### config.mk
export PLATFORM = asap7
export DESIGN_NAME = des_key_scheduler
export DESIGN_NICKNAME = d
export VERILOG_FILES = /design/src/rtl/des_key_scheduler.sv
export SDC_FILE = /design/constraint.sdc
export NUM_CORES = 1
export LEC_CHECK = 0
export BUFFER_PORTS_ARGS = -buffer_cell BUFx4_ASAP7_75t_R
export CORE_ASPECT_RATIO = 1.4
export CORE_MARGIN = 1
export CORE_UTILIZATION = 58
export CORNER = TC
export CTS_BUF_LIST = BUFx4_ASAP7_75t_R BUFx8_ASAP7_75t_R BUFx16f_ASAP7_75t_R
export DETAILED_ROUTE_END_ITERATION = 10
export PLACE_DENSITY = 0.85
export SYNTH_ARGS = -nofsm -noshare
export SYNTH_HDL_FRONTEND = slang
export SYNTH_SLANG_ARGS = --single-unit
### constraint.sdc
# times in ps, capacitances in fF
create_clock -name i_clk -period 330 [get_ports i_clk]
set_input_delay 49.5 -clock i_clk [delete_from_list [all_inputs] [get_ports i_clk]]
set_output_delay 49.5 -clock i_clk [all_outputs]
set_load 5 [all_outputs]
### src/rtl/des_key_scheduler.sv
// DES key schedule: issues the 16 round subkeys in encrypt or decrypt order,
// one per cycle, under a valid/advance handshake with the round datapath.
module des_key_scheduler (
    input  logic        i_clk,
    input  logic        i_rst,
    input  logic        i_start,
    input  logic        i_decrypt,
    input  logic [63:0] i_key,
    input  logic        i_advance,
    output logic [47:0] o_subkey,
    output logic        o_subkey_valid,
    output logic [3:0]  o_round,
    output logic        o_busy,
    output logic        o_done
);

    typedef enum logic [1:0] {
        ST_IDLE  = 2'd0,
        ST_ROUND = 2'd1,
        ST_DONE  = 2'd2
    } state_t;

    // Table entries are 1-based FIPS bit numbers; vector index = bit number - 1.
    localparam logic [5:0] PC1_TBL [56] = '{
        6'd57, 6'd49, 6'd41, 6'd33, 6'd25, 6'd17, 6'd9,
        6'd1,  6'd58, 6'd50, 6'd42, 6'd34, 6'd26, 6'd18,
        6'd10, 6'd2,  6'd59, 6'd51, 6'd43, 6'd35, 6'd27,
        6'd19, 6'd11, 6'd3,  6'd60, 6'd52, 6'd44, 6'd36,
        6'd63, 6'd55, 6'd47, 6'd39, 6'd31, 6'd23, 6'd15,
        6'd7,  6'd62, 6'd54, 6'd46, 6'd38, 6'd30, 6'd22,
        6'd14, 6'd6,  6'd61, 6'd53, 6'd45, 6'd37, 6'd29,
        6'd21, 6'd13, 6'd5,  6'd28, 6'd20, 6'd12, 6'd4
    };

    localparam logic [5:0] PC2_TBL [48] = '{
        6'd14, 6'd17, 6'd11, 6'd24, 6'd1,  6'd5,
        6'd3,  6'd28, 6'd15, 6'd6,  6'd21, 6'd10,
        6'd23, 6'd19, 6'd12, 6'd4,  6'd26, 6'd8,
        6'd16, 6'd7,  6'd27, 6'd20, 6'd13, 6'd2,
        6'd41, 6'd52, 6'd31, 6'd37, 6'd47, 6'd55,
        6'd30, 6'd40, 6'd51, 6'd45, 6'd33, 6'd48,
        6'd44, 6'd49, 6'd39, 6'd56, 6'd34, 6'd53,
        6'd46, 6'd42, 6'd50, 6'd36, 6'd29, 6'd32
    };

    localparam logic [1:0] SHIFT_TBL [16] = '{
        2'd1, 2'd1, 2'd2, 2'd2, 2'd2, 2'd2, 2'd2, 2'd2,
        2'd1, 2'd2, 2'd2, 2'd2, 2'd2, 2'd2, 2'd2, 2'd1
    };

    function automatic logic [55:0] pc1(input logic [63:0] key);
        logic [55:0] cd;
        cd = 56'd0;
        for (int j = 0; j < 56; j++) begin
            cd[j] = key[PC1_TBL[j] - 6'd1];
        end
        return cd;
    endfunction

    function automatic logic [47:0] pc2(input logic [27:0] c, input logic [27:0] d);
        logic [55:0] cd;
        logic [47:0] sub;
        cd  = {d, c};
        sub = 48'd0;
        for (int j = 0; j < 48; j++) begin
            sub[j] = cd[PC2_TBL[j] - 6'd1];
        end
        return sub;
    endfunction

    // A FIPS left rotation moves bits toward index 0.
    function automatic logic [27:0] rotl(input logic [27:0] v, input logic [1:0] amt);
        if (amt == 2'd2) begin
            return {v[1:0], v[27:2]};
        end else begin
            return {v[0], v[27:1]};
        end
    endfunction

    function automatic logic [27:0] rotr(input logic [27:0] v, input logic [1:0] amt);
        if (amt == 2'd2) begin
            return {v[25:0], v[27:26]};
        end else begin
            return {v[26:0], v[27]};
        end
    endfunction

    state_t      state_q, state_d;
    logic [27:0] c_q, c_d;
    logic [27:0] d_q, d_d;
    logic [3:0]  step_q, step_d;
    logic        dec_q, dec_d;
    logic [55:0] key_cd_s;

    assign key_cd_s = pc1(i_key);

    // State and schedule registers
    always_ff @(posedge i_clk or posedge i_rst) begin
        if (i_rst) begin
            state_q <= ST_IDLE;
            c_q     <= 28'd0;
            d_q     <= 28'd0;
            step_q  <= 4'd0;
            dec_q   <= 1'b0;
        end else begin
            state_q <= state_d;
            c_q     <= c_d;
            d_q     <= d_d;
            step_q  <= step_d;
            dec_q   <= dec_d;
        end
    end

    // Next-state logic
    always_comb begin
        state_d = state_q;
        case (state_q)
            ST_IDLE: begin
                if (i_start) begin
                    state_d = ST_ROUND;
                end else begin
                    state_d = ST_IDLE;
                end
            end
            ST_ROUND: begin
                if (i_advance && (step_q == 4'd15)) begin
                    state_d = ST_DONE;
                end else begin
                    state_d = ST_ROUND;
                end
            end
            ST_DONE: state_d = ST_IDLE;
            default: state_d = ST_IDLE;
        endcase
    end

    // Decrypt loads the unrotated C0,D0, which equals C16,D16 since the shifts total 28
    always_comb begin
        c_d    = c_q;
        d_d    = d_q;
        step_d = step_q;
        dec_d  = dec_q;
        if ((state_q == ST_IDLE) && i_start) begin
            dec_d  = i_decrypt;
            step_d = 4'd0;
            if (i_decrypt) begin
                c_d = key_cd_s[27:0];
                d_d = key_cd_s[55:28];
            end else begin
                c_d = rotl(key_cd_s[27:0], 2'd1);
                d_d = rotl(key_cd_s[55:28], 2'd1);
            end
        end else if ((state_q == ST_ROUND) && i_advance) begin
            if (step_q == 4'd15) begin
                step_d = 4'd0;
            end else if (dec_q) begin
                step_d = step_q + 4'd1;
                c_d    = rotr(c_q, SHIFT_TBL[4'd15 - step_q]);
                d_d    = rotr(d_q, SHIFT_TBL[4'd15 - step_q]);
            end else begin
                step_d = step_q + 4'd1;
                c_d    = rotl(c_q, SHIFT_TBL[step_q + 4'd1]);
                d_d    = rotl(d_q, SHIFT_TBL[step_q + 4'd1]);
            end
        end else begin
            step_d = step_q;
        end
    end

    // Output decode
    always_comb begin
        o_subkey       = 48'd0;
        o_subkey_valid = 1'b0;
        o_round        = 4'd0;
        o_busy         = 1'b0;
        o_done         = 1'b0;
        case (state_q)
            ST_IDLE: o_busy = 1'b0;
            ST_ROUND: begin
                o_subkey       = pc2(c_q, d_q);
                o_subkey_valid = 1'b1;
                o_round        = step_q;
                o_busy         = 1'b1;
            end
            ST_DONE: begin
                o_busy = 1'b1;
                o_done = 1'b1;
            end
            default: o_busy = 1'b0;
        endcase
    end

endmodule
# After elaboration in Yosys (flattened, before gate mapping)
# Memory sizes are Yosys's and may differ from the RTL's.
# Index checks and enable logic that the tools add are counted.
[totals]
ff_bits = 63
mem_bits_ro = 64
inputBits = 69
n_memories = 2
[op_classes]
n_addsub = 2
order_cmp = 2
n_eq_ne = 6
n_mux = 29
n_bitwise = 2
n_reduce_logical = 7
[memory_table]
columns = ["memory", "depth", "width", "rd", "rd_ports_with_merged_regs", "wr", "line_no", "rtl"]
rows = [
  ["(no name shown)", 16, 2, 1, 0, 0, "163", "d_d = rotl(d_q, SHIFT_TBL[step_q + 4'd1]);"],
  ["(no name shown)", 16, 2, 1, 0, 0, "159", "d_d = rotr(d_q, SHIFT_TBL[4'd15 - step_q]);"],
]
[op_table]
columns = ["operator", "count"]
rows = [
  ["2-to-1 mux 28 bit", 14],
  ["2-to-1 mux 48 bit", 1],
  ["2-to-1 mux 4 bit", 4],
  [">= comparator 5 bit (second input constant)", 2],
  ["2-to-1 mux 2 bit", 5],
  ["inverter 4 -> 5 bit", 2],
  ["equality test 2 bit (second input constant)", 3],
  ["adder 4 x 1 -> 4 bit (second input constant)", 1],
  ["equality test 4 bit (second input constant)", 1],
  ["2-to-1 mux 1 bit", 4],
  ["case mux 2 bit (2 select lines)", 1],
  ["subtractor 4 bit (first input constant)", 1],
  ["logical AND 1 bit", 3],
  ["equality test 2 x 1 -> 1 bit (second input constant)", 1],
  ["logical NOT 2 bit", 1],
  ["inequality test 2 bit (second input constant)", 1],
  ["AND reduction 2 bit", 1],
  ["nonzero test 2 bit", 1],
  ["OR reduction 2 bit", 1],
]

# Logic depth before layout (Yosys ltp)
# Gate-level depths: netlist of the first run.
[logic_depth]
ltp_word = 11
ltp_mapped = 9
mapped_depth_nobuf = 6

# Worst setup path before layout of the first run
# No wires, ideal clock.
[synth_timing]
path_type = "register -> register"
from = "register step_q[0]"
to = "register c_q[18]"
setup_ps = 28.5
t_arrival_ps = 286.6
required_ps = 301.5
path_slack_ps = 14.9
path_stages_with_launch = 9
period_less_slack_ps = 315.1
cell_sequence = "DFFASRHQNx1 BUFx4f AOI211x1 OR2x2 BUFx6f BUFx4f OR4x1 OA211x2 AOI22x1"
[synth_via]
elab_chain_len = 11
word_cells_on_any_way = 21
cone_classes = "add/sub (2); eq/ne (4); mux (10); bitwise (2); reduce/logical (1); memory (2)"
[synth_rtl]
columns = ["element", "line_no", "rtl"]
rows = [
  ["start, declared", "91", "logic [3:0] step_q, step_d;"],
  ["start signal, assigned", "109", "step_q <= step_d;"],
  ["adder 4 x 1 -> 4 bit or subtractor 4 bit (tied branches)", "162, 158", ""],
  ["inverter 4 -> 5 bit (on tied branches)", "162, 158", ""],
  ["memory read (16 x 2 bit) (on tied branches)", "-", ""],
  ["2-to-1 mux 2 bit (on tied branches) (2 in series)", "-", ""],
  ["equality test 2 bit (on tied branches)", "-", ""],
  ["2-to-1 mux 28 bit (on tied branches)", "73, 81", ""],
  ["2-to-1 mux 28 bit", "156", "end else if (dec_q) begin"],
  ["2-to-1 mux 28 bit", "154", "if (step_q == 4'd15) begin"],
  ["2-to-1 mux 28 bit", "153", "end else if ((state_q == ST_ROUND) && i_advance) begin"],
  ["2-to-1 mux 28 bit", "143", "if ((state_q == ST_IDLE) && i_start) begin"],
  ["end signal, assigned", "101", "c_q <= 28'd0;"],
  ["end signal, assigned", "107", "c_q <= c_d;"],
  ["end, declared", "89", "logic [27:0] c_q, c_d;"],
]
# Several ways; a longest one is shown, not always the timed one. The select of a mux whose other input is x is not followed.
# A chain may end at the register's enable or synchronous reset.

# Worst setup path in the final report of the first run
[layout_timing]
from = "register state_q[0]"
to = "output o_subkey[13]"
[layout_via]
elab_chain_len = 2
[layout_rtl]
columns = ["element", "line_no", "rtl"]
rows = [
  ["start, declared", "88", "state_t state_q, state_d;"],
  ["start signal, assigned", "106", "state_q <= state_d;"],
  ["equality test 2 x 1 -> 1 bit", "177", "case (state_q)"],
  ["2-to-1 mux 48 bit", "177", ""],
  ["end, declared", "10", "output logic [47:0] o_subkey,"],
]
# Every way passes these cells.

==> impl_results.md, run 1 <==
* Status: finished with violations
* Failing checks: negative setup slack
* Gr usage total at 0.142
* Main flop type after synthesis: DFFASRHQNx1
* HP Class: input port to asynchronous set/reset pin
* Area of the core at 177 um2
* Worst path arrival time at between 200 and 300 ps
* Avg Inst Size Synth at 0.119 um2
* Die area at 239 um2
* Layout cell share with drive strength beyond 1 at 0.453
* R2r setup slk at -0.9 ps
* Syn. warnings at 1
* M2 Use GR at 0.296
* Post-DP HPWL at 1990 um
* Largest net degree at the start of global routing at 40
* Min Tclk post-route at ~340 ps
* Nets@finish at 1095
* Peak Freq at 2940 MHz
* DRT iter0 DRCs at 280
* FF-to-FF End: c_q[19]$_DFFE_PP0P_
* Worst reg2reg path depth at 8
* Sink Count at 63
* Type of origin of the critical path: flop
* Slew @ Worst Pin at 132 ps
* Crit share post-route at 1.03
* Largest family of logic cells by synthesized area: compound AO/OA/AOI/OAI gates
* Most common cell in the netlist: BUFx2
* Top cell type's share of synthesized area at 0.229
* TritonRoute pass-1 iters at 4
* Die height at 17.9 um
* Worst skew pair latency at about 64 ps
* Final worst slack at -10.3 ps
* # port buffers at 115
* FP Rows at 58
* CTS root buffer: BUFx4
* Synth area leaders: DFFASRHQNx1, AO21x1, OA211x2, BUFx2, AOI22x1
* Count of maximum capacitance violations at 0
* Worst Setup End Kind: primary output
* RR Startpoint: step_q[2]$_DFFE_PP0P_
* M3 Use GR at 0.315
* Leak pwr at 102 nW
* Clock Path Buffers at 2
* Relative slew slack at 0.587
* Drt wl/cell at 2.54 um
* Simple-gate share of the synthesized area at 0.255
* GP Congestion at between 0.5 and 0.6
* DRC at 0
* P per Cell Area at 28500 mW/mm2
* Gr ovfl total at 0
* Post-synth top cells: BUFx2, AO21x1, OA211x2
* Hold WS at 13.2 ps
* Total power at roughly 0.0036 W
* Asr flop ratio synth at 1.00
* VDD IR max at around 18 mV
* XOR/XNOR share of the synthesized area at 0.00307
* Adder-Cell Fraction of Synth Area at 0
* Design area at 127 um2
* Initial Utilization at 0.591
* Post-Route WL at ~2900 um
* Critical Path RT at 281 ps
* I/O Pins at approximately 120
* Area after DPL at ~120 um2
* Die W at 13.3 um
* Post-Syn Area at between 100 and 150 um2
* Compound-cell area share of the yosys netlist at 0.398
* Area leader, netlist: DFFASRHQNx1
* H-tree depth at 3
* Crit Path Category: flop to primary output
* Skew final at 4.24 ps
* Antenna-violating nets left at 0
* Final Setup Violations at 40
* Hold Vio Cnt, Final at 0
* Gate Count Post-Synth at 879
* Unrepaired setup endpoints after global routing: true
* Top Usage Layer GRT: M3
* CTS Buf Count at 9
* CTS tree: done
* Fin. max-slew vios at 0
* Yosys reg bits at 63
* Vias per std cell at around 8.6
* First-pass GRT wire length at approximately 4400 um
* CP Max Fanout at 7
* Vias in the first global route at ~9000
* Vias at 9852
* # diodes at 0
* Clk slew on worst S/H paths at 24 ps
* Synth cell types at 33
* Layout area overhead at 21.8%
* M4 Track Usage GR at 0.0329
* Seq/Total Area, Yosys at 0.229
==> state kept, by name, indices dropped and copies added, names as in the netlist <==
register and flops:
c_q 28, d_q 28, step_q 4, state_q 2, dec_q 1
==> through the flow <==
step	setup WS (ps)	std cells	util	setup TNS (ps)
after floorplan	14.9	941	-	0
after global placement	4.03	1109	0.678	0
after global routing	-16.2	1147	0.720	-495
after CTS	0.00197	1134	0.699	0
after detailed placement	2.41	1109	0.678	0
final	-10.3	1147	0.720	-187
==> power by group <==
part / switching (W) / leakage, nW / internal (W)
clock: 0.0000874 / 2.09 / 0.0000870
sequential: 0.000279 / 11.7 / 0.000412
combinational: 0.00131 / 88.5 / 0.00145
total: 0.00168 / 102 / 0.00195
==> kinds of logic (layout without fill, tap and decap cells) <==
group	count (synthesis)	after routing
compound gates	342	342
simple gates	292	292
buf+inv	179	269
flops	63	63
xor+xnor	2	2
other cells	1	63
==> worst max-delay path by stage <==
stage                               start                  end  slack [ps]  cells after the start
detailed placement  step_q[1]$_DFFE_PP0P_  d_q[12]$_DFFE_PP0P_           2                      7
global route         state_q[0]$_DFF_PP0_         o_subkey[13]         -16                      6
finish               state_q[0]$_DFF_PP0_         o_subkey[13]         -10                      6
global placement    step_q[1]$_DFFE_PP0P_   d_q[4]$_DFFE_PP0P_           4                      7
CTS                 step_q[1]$_DFFE_PP0P_  d_q[12]$_DFFE_PP0P_       0.002                      7
floorplan           step_q[0]$_DFFE_PP0P_  c_q[18]$_DFFE_PP0P_          15                      8
==> per-layer routing <==
layer	wire, um	vias up	share of wire
M2	819	5156	0.28
M3	1540	1039	0.53
M5	126	0	0.043
M6	0	0	0
M1	-	3502	-
M4	421	155	0.14
M7	0	-	0
==> area by class of cell <==
cell class                 count  area [um2]
clock inverter                 3       0.190
timing repair buffer         205        23.4
clock buffer                  13        1.55
inverter                      48        2.13
sequential                    63        23.9
fill                         889        49.4
multi-input combinational    636        70.0
tie                           63        2.76
tap                          116        3.38
==> worst max-delay path: stages, from the launching register on <==
cell and delay (ps):
DFFASRHQNx1 63, INVx1 15, BUFx3 23, NAND2x2 40, BUFx6f 36, NOR2x1 16, BUFx6f 26
==> what timing repair did <==
item,CTS,global route
hold buffers,0,0
pin swaps,1,3
setup buffers,5,10
resized for setup,61,69
gates cloned,4,3
setup endpoints to repair,40,65
==> layout by cell type, fill, tap and decap left out, types with 2 or more instances in the layout <==
master        n
AO21x1       99
BUFx4        86
OA211x2      72
BUFx6f       66
DFFASRHQNx1  63
TIEHIx1      63
BUFx3        54
NAND2x1      50
OR3x1        48
INVx1        46
AOI22x1      43
OR2x2        36
OA22x2       33
NOR2x1       29
OR4x1        29
AND2x2       28
AND4x1       28
AO221x1      25
OA222x2      23
NOR2x2       23
OA21x2       21
AND3x1       15
OAI21x1       7
AOI21x1       6
AOI211x1      5
INVx2         4
BUFx4f        4
OAI22x1       3
BUFx8         3
AND4x2        2
NAND3x1       2
OA33x2        2
XNOR2x2       2
BUFx2         2
BUFx12f       2
(Power assumes the default switching activity.)
==> run 2: changes to the inputs <==
--- a/config.mk
+++ b/config.mk
@@ -13,6 +13,7 @@
 export CTS_BUF_LIST = BUFx4_ASAP7_75t_R BUFx8_ASAP7_75t_R BUFx16f_ASAP7_75t_R
 export DETAILED_ROUTE_END_ITERATION = 10
 export PLACE_DENSITY = 0.85
+export SKIP_LAST_GASP = 1
 export SYNTH_ARGS = -nofsm -noshare
 export SYNTH_HDL_FRONTEND = slang
 export SYNTH_SLANG_ARGS = --single-unit
==> impl_results.md, run 2 (synthesized netlist as in run 1, its figures left out) <==
* Post-Route WL at 2910 um
* Fin. max-slew vios at 0
* Count of maximum capacitance violations at 0
* Type of origin of the critical path: flop
* Reg area at 23.9 um2
* Worst slack at placement at approximately 2.4 ps
* Critical Path RT at around 280 ps
* VDD IR max at 17.6 mV
* Die area at 239 um2
* Clk slew on worst S/H paths at ~24 ps
* CP startpoint: state_q[0]$_DFF_PP0_
* CTS tree: done
* Crit Path Category: flop to primary output
* Layout cell share with drive strength beyond 1 at 0.453
* Area of the core at 177 um2
* Buffers plus inverters on the worst setup path at 4
* Initial Utilization at 0.591
* Setup TNS at -221 ps
* Most frequent cells in the layout: AO21x1, BUFx4, OA211x2
* Final worst slack at -10.5 ps
* Die height at 17.9 um
* Post-DP HPWL at 1990 um
* # diodes at 0
* Critical Path Max Stage Delay at about 63 ps
* Nets@finish at 1095
* Leak pwr at 102 nW
* Fillers at 890
* Drt wl/cell at roughly 2.5 um
* Multi-input combinational cell area at 70.0 um2
* Worst path arrival time at a little under 300 ps
* CTS root buffer: BUFx4
* Placed Instances at around 1100
* Worst skew pair latency at 65 ps
* TritonRoute pass-1 iters at 4
* CP Max Fanout at 7
* Fin util at 0.720
* Antenna-violating nets left at 0
* CTS Buf Count at 9
* Gr usage total at 0.142
* P per Cell Area at 28500 mW/mm2
* Layout area overhead at 21.8%
* Sink Count at 63
* HP Class: input port to asynchronous set/reset pin
* DRT iter0 DRCs at 286
* H-tree depth at 3
* Peak Freq at 2940 MHz
* Slowest CP cell: DFFASRHQNx1
* Final Setup Violations at 49
* Relative slew slack at 0.587
* RR Startpoint: step_q[2]$_DFFE_PP0P_
* Die W at about 13 um
* FP Rows at 58
* Crit share post-route at 1.03
* Skew final at 4.47 ps
* GP Congestion at ~0.59
* Largest net degree at the start of global routing at 40
* Hold Vio Cnt, Final at 0
* CP delay by family, top: buffers and inverters
* Clock Path Buffers at 2
* Slew @ Worst Pin at between 100 and 150 ps
* I/O Pins at 124
* Commonest non-fill, non-tap cell in the layout: AO21x1
* DRC at 0
* Min Tclk post-route at approximately 340 ps
* Worst Setup End Kind: primary output
* # port buffers at 115
* Vias in the first global route at 8797
* Status: finished with violations
* Cell Count, Final, Fillers Out at 1147
* Crit-path most repeated cell: BUFx6f
* Vias per std cell at 8.58
* First-pass GRT wire length at 4400 um
* Gr ovfl total at 0
* Critical-path cell list: INVx1 > BUFx3 > NAND2x2 > BUFx6f > NOR2x1 > BUFx6f
* Vias at 9844
* Largest regs: c_q (28), d_q (28), step_q (4)
* Unrepaired setup endpoints after global routing: true
* Failing checks: negative setup slack
-- run 2: cell types whose count changed in the layout (fill, tap and decap cells not counted) --
cell / change
BUFx2: +1
BUFx3: -1
-- run 2: worst paths after layout --
check / end / slack (ps) / cells past startpoint
hold reg to reg: d_q[6]$_DFFE_PP0P_ / 71 / 1
setup reg to reg: c_q[13]$_DFFE_PP0P_ / -4 / 7
hold / removal: c_q[6]$_DFFE_PP0P_ / 13 / 2
setup / recovery: o_subkey[13] / -10 / 6
min in group i_clk: dec_q$_DFFE_PP0P_ / 40 / 3
max in group asynchronous: d_q[13]$_DFFE_PP0P_ / 217 / 3
-- run 2: metal layers --
| metal | track usage | routed length [um] |
|---|---|---|
| M6 | 0 | 0 |
| M2 | 0.296 | 814 |
| M7 | 0 | 0 |
| M3 | 0.315 | 1540 |
| M5 | 0.0443 | 126 |
| M4 | 0.0329 | 424 |
-- run 2: area by class of cell --
cell class / count / share of cell area
timing repair buffer: 205 / 0.184
tap: 116 / 0.0266
clock inverter: 3 / 0.00149
sequential: 63 / 0.188
tie: 63 / 0.0216
clock buffer: 13 / 0.0121
inverter: 48 / 0.0167
multi-input combinational: 636 / 0.550
-- run 2: through the flow --
step / hold WS, ps / area, um2 / total power, W
CTS: 14.3 / 124 / 0.00344
finish: 13.1 / 127 / 0.00363
detailed placement: 70.2 / 120 / 0.00320
global placement: 69.4 / 120 / 0.00317
global route: 11.5 / 127 / 0.00372
floorplan: 65.8 / 107 / 0.00273
-- run 2: what timing repair did --
| item | 4_1_cts | 5_1_grt |
|---|---|---|
| gates cloned | 4 | 3 |
| setup buffers | 5 | 10 |
| hold buffers | 0 | 0 |
| endpoints found under the setup margin | 40 | 65 |
| gates resized for setup | 61 | 68 |
| pin swaps | 1 | 3 |
| endpoints found under the hold margin | 0 | 0 |
-- run 2: report_power, final --
part	switching (W)	internal (W)
combinational	0.00132	0.00145
clock	0.0000877	0.0000870
sequential	0.000279	0.000412
total	0.00168	0.00194
